<file path="config.mk">
export PLATFORM = ihp-sg13g2
export DESIGN_NAME = rca_pipe_addsub
export DESIGN_NICKNAME = d
export VERILOG_FILES = /design/src/rtl/rca_pipe_addsub.sv
export SDC_FILE = /design/constraint.sdc
export NUM_CORES = 1
export LEC_CHECK = 0
export BUFFER_PORTS_ARGS = -buffer_cell sg13g2_buf_2
export CORE_MARGIN = 30
export CORE_UTILIZATION = 53
export CTS_BUF_LIST = sg13g2_buf_16
export DETAILED_ROUTE_END_ITERATION = 12
export PLACE_DENSITY_LB_ADDON = 0.15
export SLEW_MARGIN = 10
export SYNTH_ARGS = -nofsm -noshare
export SYNTH_HDL_FRONTEND = slang
export SYNTH_SLANG_ARGS = --single-unit
</file>
<file path="constraint.sdc">
create_clock -name clk -period 1.36 [get_ports clk]
set_clock_uncertainty 0.2 [all_clocks]
set_input_delay 0.068 -clock clk [delete_from_list [all_inputs] [get_ports clk]]
set_output_delay 0.068 -clock clk [all_outputs]
set_load 0.03 [all_outputs]
</file>
<file path="src/rtl/rca_pipe_addsub.sv">
// ============================================================================
// Module   : rca_pipe_addsub
// Function : Pipelined ripple-carry adder/subtractor, one WIDTH/STAGES-bit chunk
//            per stage, valid/ready handshake on both sides.
// Revision : 1.0  initial release
// ============================================================================
`default_nettype none

module rca_pipe_addsub #(
    parameter int WIDTH  = 16,
    parameter int STAGES = 4
) (
    input  logic             clk,
    input  logic             rst,
    input  logic             in_valid,
    output logic             in_ready,
    input  logic [WIDTH-1:0] A,
    input  logic [WIDTH-1:0] B,
    input  logic             Cin,
    input  logic             sub,
    output logic             out_valid,
    input  logic             out_ready,
    output logic [WIDTH-1:0] Sum,
    output logic             Cout,
    output logic             Ovf
);

    localparam int c_chunk = WIDTH / STAGES;

    if (STAGES < 1 || WIDTH < STAGES || (WIDTH % STAGES) != 0) begin : g_bad_cfg
        $error("rca_pipe_addsub: WIDTH must be a nonzero multiple of STAGES");
    end

    // Index s holds the inputs of stage s; w_vld[STAGES] is the output valid.
    wire             w_vld [STAGES+1];
    wire [WIDTH-1:0] w_a   [STAGES];
    wire [WIDTH-1:0] w_b   [STAGES];
    wire [WIDTH-1:0] w_sum [STAGES];
    wire             w_sub [STAGES];
    wire             w_c   [STAGES];
    wire             w_adv;

    // The whole pipe moves as one; it only freezes behind a stalled result.
    assign w_adv     = out_ready | ~w_vld[STAGES];
    assign in_ready  = w_adv;
    assign out_valid = w_vld[STAGES];

    assign w_vld[0] = in_valid;
    assign w_a[0]   = A;
    assign w_b[0]   = B;
    assign w_sub[0] = sub;
    assign w_c[0]   = sub | Cin;
    assign w_sum[0] = '0;

    for (genvar s = 0; s < STAGES; s++) begin : g_stage
        localparam int c_lo = s * c_chunk;

        logic [WIDTH-1:0] w_sum_n;
        logic             w_co;
        logic             w_cmsb;

        always_comb begin
            logic w_carry;
            logic w_bx;
            w_carry = w_c[s];
            w_bx    = 1'b0;
            w_sum_n = w_sum[s];
            w_cmsb  = w_c[s];
            for (int i = 0; i < c_chunk; i++) begin
                w_bx               = w_b[s][c_lo+i] ^ w_sub[s];
                w_sum_n[c_lo+i]    = w_a[s][c_lo+i] ^ w_bx ^ w_carry;
                w_cmsb             = w_carry;
                w_carry            = (w_a[s][c_lo+i] & w_bx) |
                                     (w_carry & (w_a[s][c_lo+i] ^ w_bx));
            end
            w_co = w_carry;
        end

        if (s < STAGES - 1) begin : g_mid
            logic             r_vld;
            logic             r_sub;
            logic             r_c;
            logic [WIDTH-1:0] r_a;
            logic [WIDTH-1:0] r_b;
            logic [WIDTH-1:0] r_sum;
            logic             w_unused_cmsb;

            always_ff @(posedge clk) begin
                if (rst) begin
                    r_vld <= 1'b0;
                    r_sub <= 1'b0;
                    r_c   <= 1'b0;
                    r_a   <= '0;
                    r_b   <= '0;
                    r_sum <= '0;
                end else if (w_adv) begin
                    r_vld <= w_vld[s];
                    r_sub <= w_sub[s];
                    r_c   <= w_co;
                    r_a   <= w_a[s];
                    r_b   <= w_b[s];
                    r_sum <= w_sum_n;
                end
            end

            assign w_vld[s+1] = r_vld;
            assign w_sub[s+1] = r_sub;
            assign w_c[s+1]   = r_c;
            assign w_a[s+1]   = r_a;
            assign w_b[s+1]   = r_b;
            assign w_sum[s+1] = r_sum;
            assign w_unused_cmsb = w_cmsb;
        end else begin : g_last
            logic             r_vld;
            logic             r_cout;
            logic             r_ovf;
            logic [WIDTH-1:0] r_sum;

            // Result registers keep the last retired value across bubbles.
            always_ff @(posedge clk) begin
                if (rst) begin
                    r_vld  <= 1'b0;
                    r_cout <= 1'b0;
                    r_ovf  <= 1'b0;
                    r_sum  <= '0;
                end else if (w_adv) begin
                    r_vld <= w_vld[s];
                    if (w_vld[s]) begin
                        r_sum  <= w_sum_n;
                        r_cout <= w_co;
                        r_ovf  <= w_co ^ w_cmsb;
                    end
                end
            end

            assign w_vld[STAGES] = r_vld;
            assign Sum           = r_sum;
            assign Cout          = r_cout;
            assign Ovf           = r_ovf;
        end
    end

endmodule

`default_nettype wire

</file>
Word level (Yosys, flattened, before mapping)
Index checks and enable logic that the tools add are counted.
- reductions and logical operators: 1
- bitwise logic cells: 100
- operators by type and width (cell ; count):
    $xor A1 B1 Y1 ; 49
    $and A1 B1 Y1 ; 32
    $or A1 B1 Y1 ; 18
    $reduce_and A2 Y1 ; 1
    $not A1 Y1 ; 1
- output and inout bits: 20
- register bits: 148
- input port bits: 38
- logic and storage cells: 123

Depth between registers and ports, before layout
Gate-level depths: netlist of the first run.
- depth after elaboration: 11
- gate-level depth with buffers: 8
- gate-level depth less buffers: 6

Worst setup path after synthesis of the first run
OpenSTA, ideal clock, no wires.
- path kind: register to register
- start: register g_stage[2].g_mid.r_a[13]
- end: register g_stage[3].g_last.r_ovf, in the netlist Ovf
- clock period less this slack: 1.380 ns
- arrival: 1.053 ns
- stages on the path, launching flop included: 8
- required time: 1.032 ns
- path slack: -0.020 ns
- setup time: 0.128 ns
- path through: dfrbpq_1 -> buf_16 -> nand2b_1 -> nand3b_1 -> a21o_1 -> a221oi_1 -> mux2_1 -> o21ai_1
- longest elaborated chain between the ends: 8
- elaborated cells on any way between the ends: 9
- ends and longest elaborated chain (what ; RTL line ; text):
    from (decl) ; 83 ; logic [WIDTH-1:0] r_a;
    from (signal assigned) ; 100 ; r_a <= w_a[s];
    $xor A1 B1 Y1 ; 74 ; (w_carry & (w_a[s][c_lo+i] ^ w_bx));
    $and A1 B1 Y1 ; 74 ;
    $or A1 B1 Y1 * ; 73 ; w_carry = (w_a[s][c_lo+i] & w_bx) |
    $and A1 B1 Y1 * ; 74 ;
    $or A1 B1 Y1 * ; 73 ;
    $and A1 B1 Y1 ; 74 ;
    $or A1 B1 Y1 ; 73 ;
    $xor A1 B1 Y1 * ; 131 ; r_ovf <= w_co ^ w_cmsb;
    to (signal assigned) ; 131 ;
    to (decl) ; 116 ; logic r_ovf;
Mark *: on every way between the ends. The rest lies on a longest branch, timed or not.
A chain may end at the register's enable or synchronous reset.

Final worst setup path of the first run
- start: register g_stage[2].g_mid.r_b[13]
- end: register g_stage[3].g_last.r_ovf, in the netlist Ovf
- longest elaborated chain between the ends: 9
- elaborated cells on any way between the ends: 10
- ends and longest elaborated chain (what ; RTL line ; text):
    from (decl) ; 84 ; logic [WIDTH-1:0] r_b;
    from (signal assigned) ; 101 ; r_b <= w_b[s];
    $xor A1 B1 Y1 * ; 70 ; w_bx = w_b[s][c_lo+i] ^ w_sub[s];
    $xor A1 B1 Y1 ; 74 ;
    $and A1 B1 Y1 ; 74 ;
    $or A1 B1 Y1 * ; 73 ;
    $and A1 B1 Y1 * ; 74 ;
    $or A1 B1 Y1 * ; 73 ;
    $and A1 B1 Y1 ; 74 ;
    $or A1 B1 Y1 ; 73 ;
    $xor A1 B1 Y1 * ; 131 ;
Marks and branches as above.

==> reports/metrics.csv, run 1 <==
metric,value,unit
R2R setup slack,-0.02,ns
sequential-to-total area share from yosys stat,49.7,%
Worst-Skew Late Latency,0.22,ns
max-slew violations,0,
GRT Total Usage,6.29,%
largest net degree at the start of global routing,17,
fmax,723,MHz
tap cell count,0,
critical path launch point type,flip-flop,
Crit Reg-Reg Endpoint,Ovf,
TritonCTS Buffers,17,
WL Metal4,403,µm
clock-pin transition on the worst setup and hold timing paths,0.03,ns
worst slew pin tran,0.265,ns
DR iter-0 viols,184,
Worst Path Arrival,1.27,ns
Placer Congestion,0.503,
Syn Area/Cell,15.6,µm²
Worst path slowest cell,dfrbpq_2,
DR WL Metal3,7510,µm
Die Width,196,µm
num ports,58,
maxcap violations,0,
fraction of synthesized cell area taken by the top area cell type,49.7,%
Crit path required time,1.25,ns
"count leader, synth",nand2_1,
vias in the first global route,4863,
Synth area leaders,"dfrbpq_1 50%, nand2_1 13%, a21oi_1 9.8%",
YS warnings,1,
Row Count,36,
Pre-antenna DRT Iters,4,
pins over their fanout limit,1,
CTS max path bufs,2,
H-tree depth,4,
die height,196,µm
Reg power frac,56.5,%
Leakage Power,439,nW
Clock power frac,36.4,%
max_slew headroom,89.4,%
IO buf count,57,
utilization after layout,68.1,%
placed wire-length estimate,13700,µm
Vias,4664,
grt ovf,0,
Internal Pwr Total,6.26,mW
DR WL/cell,19.9,µm
cell mode on critical path,o21ai_1,
status,"finished, violations left",
WL final,17800,µm
CTS root buf,buf_16,
#FFs+latches synth,100,
CP Class,flip-flop to flip-flop,
hold path start,B[3],
post-placement cell area,0.0111,mm²
pwr dens,596,mW/mm²
FF-to-FF path depth,7,
first-pass GRT wire length,29000,µm
diode count,0,
TritonCTS clock tree,done,
sw frac,16.5,%
worst vdd ir,7.53,mV
wl on Metal2,9870,µm
Worst setup EP type,flip-flop,
Final Net Count,919,
DRC viols,0,
Final setup viols,4,
Crit path largest cell delay,0.20,ns
failing checks,"fanout limit, setup timing",
Initial Util,53.3,%
count of distinct cell types in the synthesized netlist,37,
Setup WS post-layout,-0.0223,ns
Die Footprint,0.0386,mm²
"Primary FF master, synth",dfrbpq_1,
Mapped Area,0.00986,mm²
Buffers & Inverters on Critical Path,1,
crit share post-route,102,%
Antenna Nets Post-Route,0,
Gate power share,7.1,%
post-route minimum period,1.38,ns
largest area contributor in the netlist,dfrbpq_1,
"top cells by count, synth","171 x nand2_1, 107 x a21oi_1, 100 x dfrbpq_1",
Hold Path Class,input pin to flip-flop,
total clock sinks,100,
"Critical Path, Cell by Cell",nand2b_2 > a22oi_1 > o21ai_1 > a221oi_1 > buf_2 > mux2_1 > o21ai_1,
CORE AREA,0.0185,mm²
Final Hold Fails,0,
share of cells above drive strength 1,12.6,%
crit-path leading delay family,compound AO/OA/AOI/OAI gates,
switching power,1.24,mW
crit path max fanout,6,
post-route cell area,0.0126,mm²
reg2reg start,g_stage[2].g_mid.r_b[13],
Via density,5.22,
Cells after Synth,633,
Layout area overhead,27.7,%
antenna violations before repair,0,
WHS Path Cells,4,
total negative slack,-0.0648,ns
RSZ-0062 raised after global routing,true,
Hold EP,g_stage[0].g_mid.r_c,
## metal layers
| layer | global-route usage [%] | part of all wire (%) | up-vias |
|---|---|---|---|
| Metal5 | 0 | 0 | - |
| Metal4 | 0 | 2.3 | 0 |
| Metal3 | 9.82 | 42 | 96 |
| Metal2 | 16.0 | 56 | 1995 |
| Metal1 | - | - | 2573 |
## sequential cells by signal (all words and copies together) (netlist names)
name and cells:
Cout 1, Ovf 1, Sum 16, g_stage.g_mid.r_a 24, g_stage.g_mid.r_b 24, g_stage.g_mid.r_c 3
g_stage.g_mid.r_sub 3, g_stage.g_mid.r_sum 24, g_stage.g_mid.r_vld 3, out_valid 1
## power by group through the flow
stage | registers [mW] | clock network, mW | logic, mW
after floorplan | 4.24 | 0 | 0.367
after detailed placement | 4.27 | 0 | 0.457
after CTS | 4.24 | 2.79 | 0.519
after global routing | 4.25 | 2.88 | 0.593
after global placement | 4.26 | 0 | 0.441
final | 4.24 | 2.73 | 0.531
## worst max-delay path by stage
stage / endpoint / startpoint / depth (start not counted)
after CTS: Ovf / g_stage[2].g_mid.r_b[13] / 7
after floorplan: Ovf / g_stage[2].g_mid.r_sub / 7
final: Ovf / g_stage[2].g_mid.r_b[13] / 7
after detailed placement: g_stage[1].g_mid.r_b[11] / out_valid / 7
after global routing: Ovf / g_stage[2].g_mid.r_a[13] / 7
after global placement: g_stage[0].g_mid.r_a[5] / out_valid / 6
## final cells by class
type	count	area, µm²
Sequential cell	100	4920
Tie cell	100	726
Clock inverter	15	81.6
Fill cell	936	5900
Multi-Input combinational cell	467	4230
Inverter	10	59.9
Clock buffer	17	771
Timing Repair Buffer	185	1800
## timing repair
action,in CTS,in global routing
setup endpoints to repair,12,37
hold endpoints to repair,32,0
resized for setup,5,14
hold buffers,32,0
pin swaps,3,11
setup buffers,6,6
## cells in the final DEF (no fill, tap or decap), types with 2 or more instances in the layout
| cell type | instances |
|---|---|
| a21o_1 | 5 |
| mux2_1 | 4 |
| nand2_1 | 171 |
| nand3_1 | 5 |
| nand4_1 | 2 |
| nand2b_1 | 12 |
| tiehi | 100 |
| buf_1 | 77 |
| dlygate4sd3_1 | 32 |
| a21oi_1 | 107 |
| dfrbpq_1 | 87 |
| a22oi_1 | 3 |
| or4_1 | 2 |
| nor2_1 | 31 |
| buf_2 | 73 |
| nand3b_1 | 4 |
| xnor2_1 | 27 |
| a221oi_1 | 6 |
| dfrbpq_2 | 13 |
| buf_4 | 2 |
| o21ai_1 | 28 |
| or2_1 | 4 |
| and3_1 | 2 |
| nor3_1 | 14 |
| and2_1 | 8 |
| xor2_1 | 9 |
| nor2b_1 | 14 |
| inv_1 | 24 |
| buf_16 | 17 |
## tightest hold or removal path, delay by kind of cell
family | cells | cell delay [ns]
buffers and inverters | 1 | 0.07
AO/OA/AOI/OAI | 2 | 0.15
XOR/XNOR | 1 | 0.10
## kinds of logic (layout without fill, tap and decap cells)
logic type / count (synthesis) / count (layout) / synth area share [%]
AND/OR/NAND/NOR: 277 / 277 / 22.4
multiplexers: 4 / 4 / 0.736
AO/OA/AOI/OAI: 150 / 150 / 14.4
XOR/XNOR: 36 / 36 / 5.30
other: 1 / 100 / 0.0736
buffers and inverters: 65 / 227 / 7.33
flip-flops: 100 / 100 / 49.7
## per-stage QoR
stage          setup WS, ns  power [mW]  instances  hold WS (ns)
2_1_floorplan       0.00850        4.60        732       -0.0216
3_3_place_gp       -0.00586        4.70        817        0.0446
3_5_place_dp        -0.0809        4.72        818        0.0484
4_1_cts             -0.0232        7.54        888      0.000992
5_1_grt             -0.0989        7.73        894        0.0205
6_report            -0.0223        7.50        894        0.0174
Power figures use the tool's default switching activity.
==> inputs of run 2 (changes only) <==
RECOVER_POWER = 25   (was not set)
==> run 2 against run 1 <==
Effect of this change: the run still ends with fanout limit, setup timing unresolved; worst hold slack improved by 0.0012 ns; non-clock buffer count unchanged; critical path depth unchanged; core utilization down 0.20 points; maximum frequency decreased by 0.12%; setup slack worse by 0.0017 ns; clock power barely moved; sequential share of layout area is 0.11 points higher; power about the same; final cell count unchanged; via count grew 0.34%; sequential power about the same; critical path type unchanged; critical endpoint unchanged.
==> reports/metrics.csv, run 2 (synthesis gave the netlist of run 1 again) <==
metric,value,unit,change
DRC viols,0,,unchanged
Metal2 track demand over resource,16.0,%,unchanged
reg2reg start,g_stage[2].g_mid.r_a[13],,
CP Class,flip-flop to flip-flop,,
CORE AREA,0.0185,mm²,unchanged
Row Count,36,,unchanged
Worst Path Arrival,1.27,ns,about the same
DP Worst Slack,-0.0809,ns,unchanged
placed wire-length estimate,13700,µm,unchanged
Layout area overhead,27.4,%,
pins over their fanout limit,1,,unchanged
Vias,4680,,+0.34%
status,"finished, violations left",,
IO buf count,57,,unchanged
max-slew violations,0,,unchanged
vias in the first global route,4863,,unchanged
Crit path required time,1.25,ns,about the same
fmax,723,MHz,-0.12%
total clock sinks,100,,unchanged
pwr dens,597,mW/mm²,+0.24%
share of cells above drive strength 1,10.4,%,-2.2 points
Leakage Power,439,nW,-0.12%
DR WL/cell,19.8,µm,-0.25%
global route hottest layer,Metal2,,
grt Metal4 use,0,%,unchanged
CTS max path bufs,2,,unchanged
grt ovf,0,,unchanged
DR iter-0 viols,194,,+5.4%
Die Width,196,µm,unchanged
GRT Total Usage,6.29,%,unchanged
worst slew pin tran,0.258,ns,-0.00665 ns
Metal3 Usage GRT,9.82,%,unchanged
maxcap violations,0,,unchanged
TritonCTS Buffers,17,,unchanged
RSZ-0062 raised after global routing,true,,
total negative slack,-0.0681,ns,-0.00330 ns
Die Footprint,0.0386,mm²,unchanged
Tot Pwr,7.50,mW,about the same
post-route minimum period,1.38,ns,+0.00168 ns
Antenna Nets Post-Route,0,,unchanged
crit share post-route,102,%,+0.12 points
Final Net Count,919,,unchanged
critical path launch point type,flip-flop,,
"commonest non-fill, non-tap cell in the layout",nand2_1,,
Worst Setup SP,g_stage[2].g_mid.r_a[13],,
failing checks,"fanout limit, setup timing",,
Final Hold Fails,0,,unchanged
tap cell count,0,,unchanged
utilization after layout,67.9,%,-0.20 points
num ports,58,,unchanged
max_slew headroom,89.7,%,+0.27 points
biggest regs,"g_stage.g_mid.r_a (24), g_stage.g_mid.r_b (24), g_stage.g_mid.r_sum (24)",,
Worst setup EP type,flip-flop,,
most frequent cells in the layout,"171 x nand2_1, 107 x a21oi_1, 100 x tiehi, 97 x buf_1, 87 x dfrbpq_1",,
Hold Path Class,input pin to flip-flop,,
Via density,5.23,,+0.34%
first-pass GRT wire length,29000,µm,unchanged
antenna violations before repair,0,,unchanged
Initial Util,53.3,%,unchanged
diode count,0,,unchanged
worst vdd ir,9.58,mV,+27%
hold path start,B[3],,
clock-pin transition on the worst setup and hold timing paths,0.03,ns,about the same
die height,196,µm,unchanged
Placer Congestion,0.503,,unchanged
CTS root buf,buf_16,,
WL final,17700,µm,-0.25%
Setup WS post-layout,-0.0240,ns,-0.00168 ns
H-tree depth,4,,unchanged
largest net degree at the start of global routing,17,,unchanged
Worst-Skew Late Latency,0.22,ns,about the same
Final setup viols,4,,unchanged
crit path max fanout,8,,+2
TritonCTS clock tree,done,,
Pre-antenna DRT Iters,4,,unchanged
-- run 2: stage by stage --
step | instance area (µm²) | hold slack, ns | cells
2_1_floorplan | 10600 | -0.0216 | 732
3_3_place_gp | 11100 | 0.0446 | 817
3_5_place_dp | 11100 | 0.0484 | 818
4_1_cts | 12500 | 0.000992 | 888
5_1_grt | 12600 | 0.0205 | 894
6_report | 12600 | 0.0187 | 894
-- run 2: repair_timing --
item,CTS,global route
hold buffers,32,0
endpoints found under the hold margin,32,0
setup buffers,6,6
setup endpoints to repair,12,37
gates cloned,0,0
resized for setup,5,14
pin swaps,3,11
-- run 2: cell type report --
| class | instances | area (µm²) |
|---|---|---|
| Tie cell | 100 | 726 |
| Clock inverter | 15 | 81.6 |
| Fill cell | 949 | 5930 |
| Sequential cell | 100 | 4920 |
| Multi-Input combinational cell | 467 | 4230 |
| Inverter | 10 | 59.9 |
| Clock buffer | 17 | 771 |
| Timing Repair Buffer | 185 | 1760 |
-- run 2: power breakdown --
group / switching [mW] / internal, mW / total (mW)
combinational: 0.273 / 0.256 / 0.529
clock: 0.893 / 1.84 / 2.73
sequential: 0.0705 / 4.17 / 4.24
-- run 2: path summary, 6_finish.rpt --
| path | end | slack [ns] | cells after the start |
|---|---|---|---|
| worst min-delay path | g_stage[0].g_mid.r_c | 0.02 | 4 |
| worst min register to register | g_stage[1].g_mid.r_sum[0] | 0.09 | 2 |
| worst max register to register | Ovf | -0.02 | 7 |
| worst max-delay path | Ovf | -0.02 | 7 |
-- run 2: layer usage --
| layer | part of all wire [%] | routed length (µm) |
|---|---|---|
| Metal4 | 2.8 | 495 |
| Metal2 | 55 | 9780 |
| Metal3 | 42 | 7430 |
| Metal5 | 0.23 | 40 |
-- run 2: critical path: stages (launching register included) --
cell and delay [ns]:
dfrbpq_2 0.22, or2_1 0.08, nand3_1 0.08, a21o_1 0.14
a221oi_1 0.17, buf_2 0.15, mux2_1 0.17, o21ai_1 0.04
==> inputs of run 3 (changes only) <==
MAX_ROUTING_LAYER = Metal4   (was not set)
==> run 3 against run 2 <==
Effect of this change: sequential share of layout area unchanged; the flow still finishes with violations (fanout limit, setup timing); via count down 0.19%; clock power about the same; global-route usage up 2.4 points; power about the same; register-to-register slack about the same; maximum frequency up 0.21%; first-iteration DRC count up 3.6%; clock-buffer cell count unchanged; non-clock buffer count unchanged.
==> reports/metrics.csv, run 3 (synthesis gave the netlist of run 1 again) <==
metric,value,unit,change
total negative slack,-0.0527,ns,+0.0154 ns
Hold Path Class,input pin to flip-flop,,
Final Net Count,919,,unchanged
WL final,17700,µm,-0.12%
Via density,5.22,,-0.19%
maxcap violations,0,,unchanged
failing checks,"fanout limit, setup timing",,
layout filler cell count,949,,unchanged
DR iter-0 viols,201,,+3.6%
Placer Congestion,0.622,,+24%
wl on Metal2,9820,µm,+0.40%
CTS root buf,buf_16,,
RSZ-0062 raised after global routing,true,,
Die Footprint,0.0386,mm²,unchanged
worst slew pin tran,0.264,ns,+0.00569 ns
WL Metal4,434,µm,-12%
Gate power share,7.1,%,about the same
Row Count,36,,unchanged
worst vdd ir,9.59,mV,+0.17%
"non-filler cells, final",894,,unchanged
total clock sinks,100,,unchanged
die height,196,µm,unchanged
CTS max path bufs,2,,unchanged
post-route minimum period,1.38,ns,-0.00284 ns
Clock power frac,36.4,%,about the same
Worst-Skew Late Latency,0.22,ns,about the same
Setup WS post-layout,-0.0212,ns,+0.00284 ns
CP Class,flip-flop to flip-flop,,
first-pass GRT wire length,29100,µm,about the same
fmax,724,MHz,+0.21%
crit share post-route,102,%,-0.21 points
Worst setup EP type,flip-flop,,
most frequent cells in the layout,"171 x nand2_1, 107 x a21oi_1, 100 x tiehi, 97 x buf_1, 87 x dfrbpq_1",,
crit path max fanout,8,,unchanged
max_slew headroom,89.5,%,-0.23 points
share of cells above drive strength 1,10.4,%,unchanged
tap cell count,0,,unchanged
biggest regs,"g_stage.g_mid.r_a (24), g_stage.g_mid.r_b (24), g_stage.g_mid.r_sum (24)",,
critical path launch point type,flip-flop,,
Tot Pwr,7.50,mW,about the same
IO buf count,57,,unchanged
"commonest non-fill, non-tap cell in the layout",nand2_1,,
Pre-antenna DRT Iters,4,,unchanged
Layout area overhead,27.4,%,unchanged
status,"finished, violations left",,
antenna violations before repair,0,,unchanged
Die Width,196,µm,unchanged
Reg power frac,56.5,%,about the same
Internal Pwr Total,6.26,mW,about the same
placed insts,818,,unchanged
placed wire-length estimate,13700,µm,unchanged
H-tree depth,4,,unchanged
Initial Util,53.3,%,unchanged
TritonCTS clock tree,done,,
vias in the first global route,4897,,+0.70%
DR WL Metal3,7470,µm,+0.55%
diode count,0,,unchanged
sequential cell area,0.00492,mm²,unchanged
Final Hold Fails,0,,unchanged
DR WL/cell,19.8,µm,-0.12%
GRT Total Usage,8.72,%,+2.4 points
Antenna Nets Post-Route,0,,unchanged
TritonCTS Buffers,17,,unchanged
num ports,58,,unchanged
Crit path required time,1.25,ns,about the same
pwr dens,598,mW/mm²,about the same
utilization after layout,67.9,%,unchanged
Vias,4671,,-0.19%
max-slew violations,0,,unchanged
grt ovf,0,,unchanged
hold slack,0.0165,ns,-0.00220 ns
CORE AREA,0.0185,mm²,unchanged
switching power,1.24,mW,+0.27%
largest net degree at the start of global routing,17,,unchanged
pins over their fanout limit,1,,unchanged
clock-pin transition on the worst setup and hold timing paths,0.03,ns,about the same
DRC viols,0,,unchanged
Multi-input gate area,0.00423,mm²,unchanged
sw frac,16.5,%,+0.035 points
top sig layer,Metal4,,
Worst Path Arrival,1.27,ns,about the same
Final setup viols,4,,unchanged
Leakage Power,439,nW,unchanged
## run 3: cell counts in the layout (fill, tap and decap cells not counted)
Identical to the previous run, type by type.
## run 3: critical path, cell delays in order (launching register included)
cell and delay (ns):
dfrbpq_2 0.22, a21oi_1 0.09, a22oi_1 0.10, o21ai_1 0.09, a221oi_1 0.20, buf_2 0.15, mux2_1 0.17, o21ai_1 0.04
## run 3: timing repair
action	CTS	global route
hold buffers	32	0
setup buffers	6	6
pin swaps	3	10
endpoints found under the hold margin	32	0
gates resized for setup	5	14
setup endpoints to repair	12	37
## run 3: layer usage
metal   vias to the layer above  GRT usage (%)
Metal5                        -              -
Metal3                       95           9.85
Metal2                     2004           16.0
Metal1                     2572              -
Metal4                        0              0
## run 3: stage by stage
step,setup WS [ns],cell area (µm²)
floorplan,0.00850,10600
global placement,-0.00586,11100
detailed placement,-0.0809,11100
CTS,-0.0232,12500
global route,-0.102,12600
finish,-0.0212,12600
## run 3: cell type report
cell class                 count  share of cell area [%]
clock inverter                15                   0.650
timing repair buffer         185                    14.0
clock buffer                  17                    6.14
sequential                   100                    39.2
inverter                      10                   0.477
multi-input combinational    467                    33.7
tie                          100                    5.78
## run 3: path summary, 6_finish.rpt
path	startpoint	to	slack, ns	cells after the start
worst max-delay path	g_stage[2].g_mid.r_a[13]	Ovf	-0.02	7
worst min-delay path	B[3]	g_stage[0].g_mid.r_c	0.02	4
worst max register to register	g_stage[2].g_mid.r_a[13]	Ovf	-0.02	7
worst min register to register	g_stage[0].g_mid.r_a[14]	g_stage[0].g_mid.r_a[14]	0.09	2
## run 3: power groups by stage
stage	combinational [mW]	clock (mW)	sequential (mW)
floorplan	0.367	0	4.24
global placement	0.441	0	4.26
detailed placement	0.457	0	4.27
CTS	0.519	2.79	4.24
global route	0.591	2.89	4.25
finish	0.530	2.73	4.24
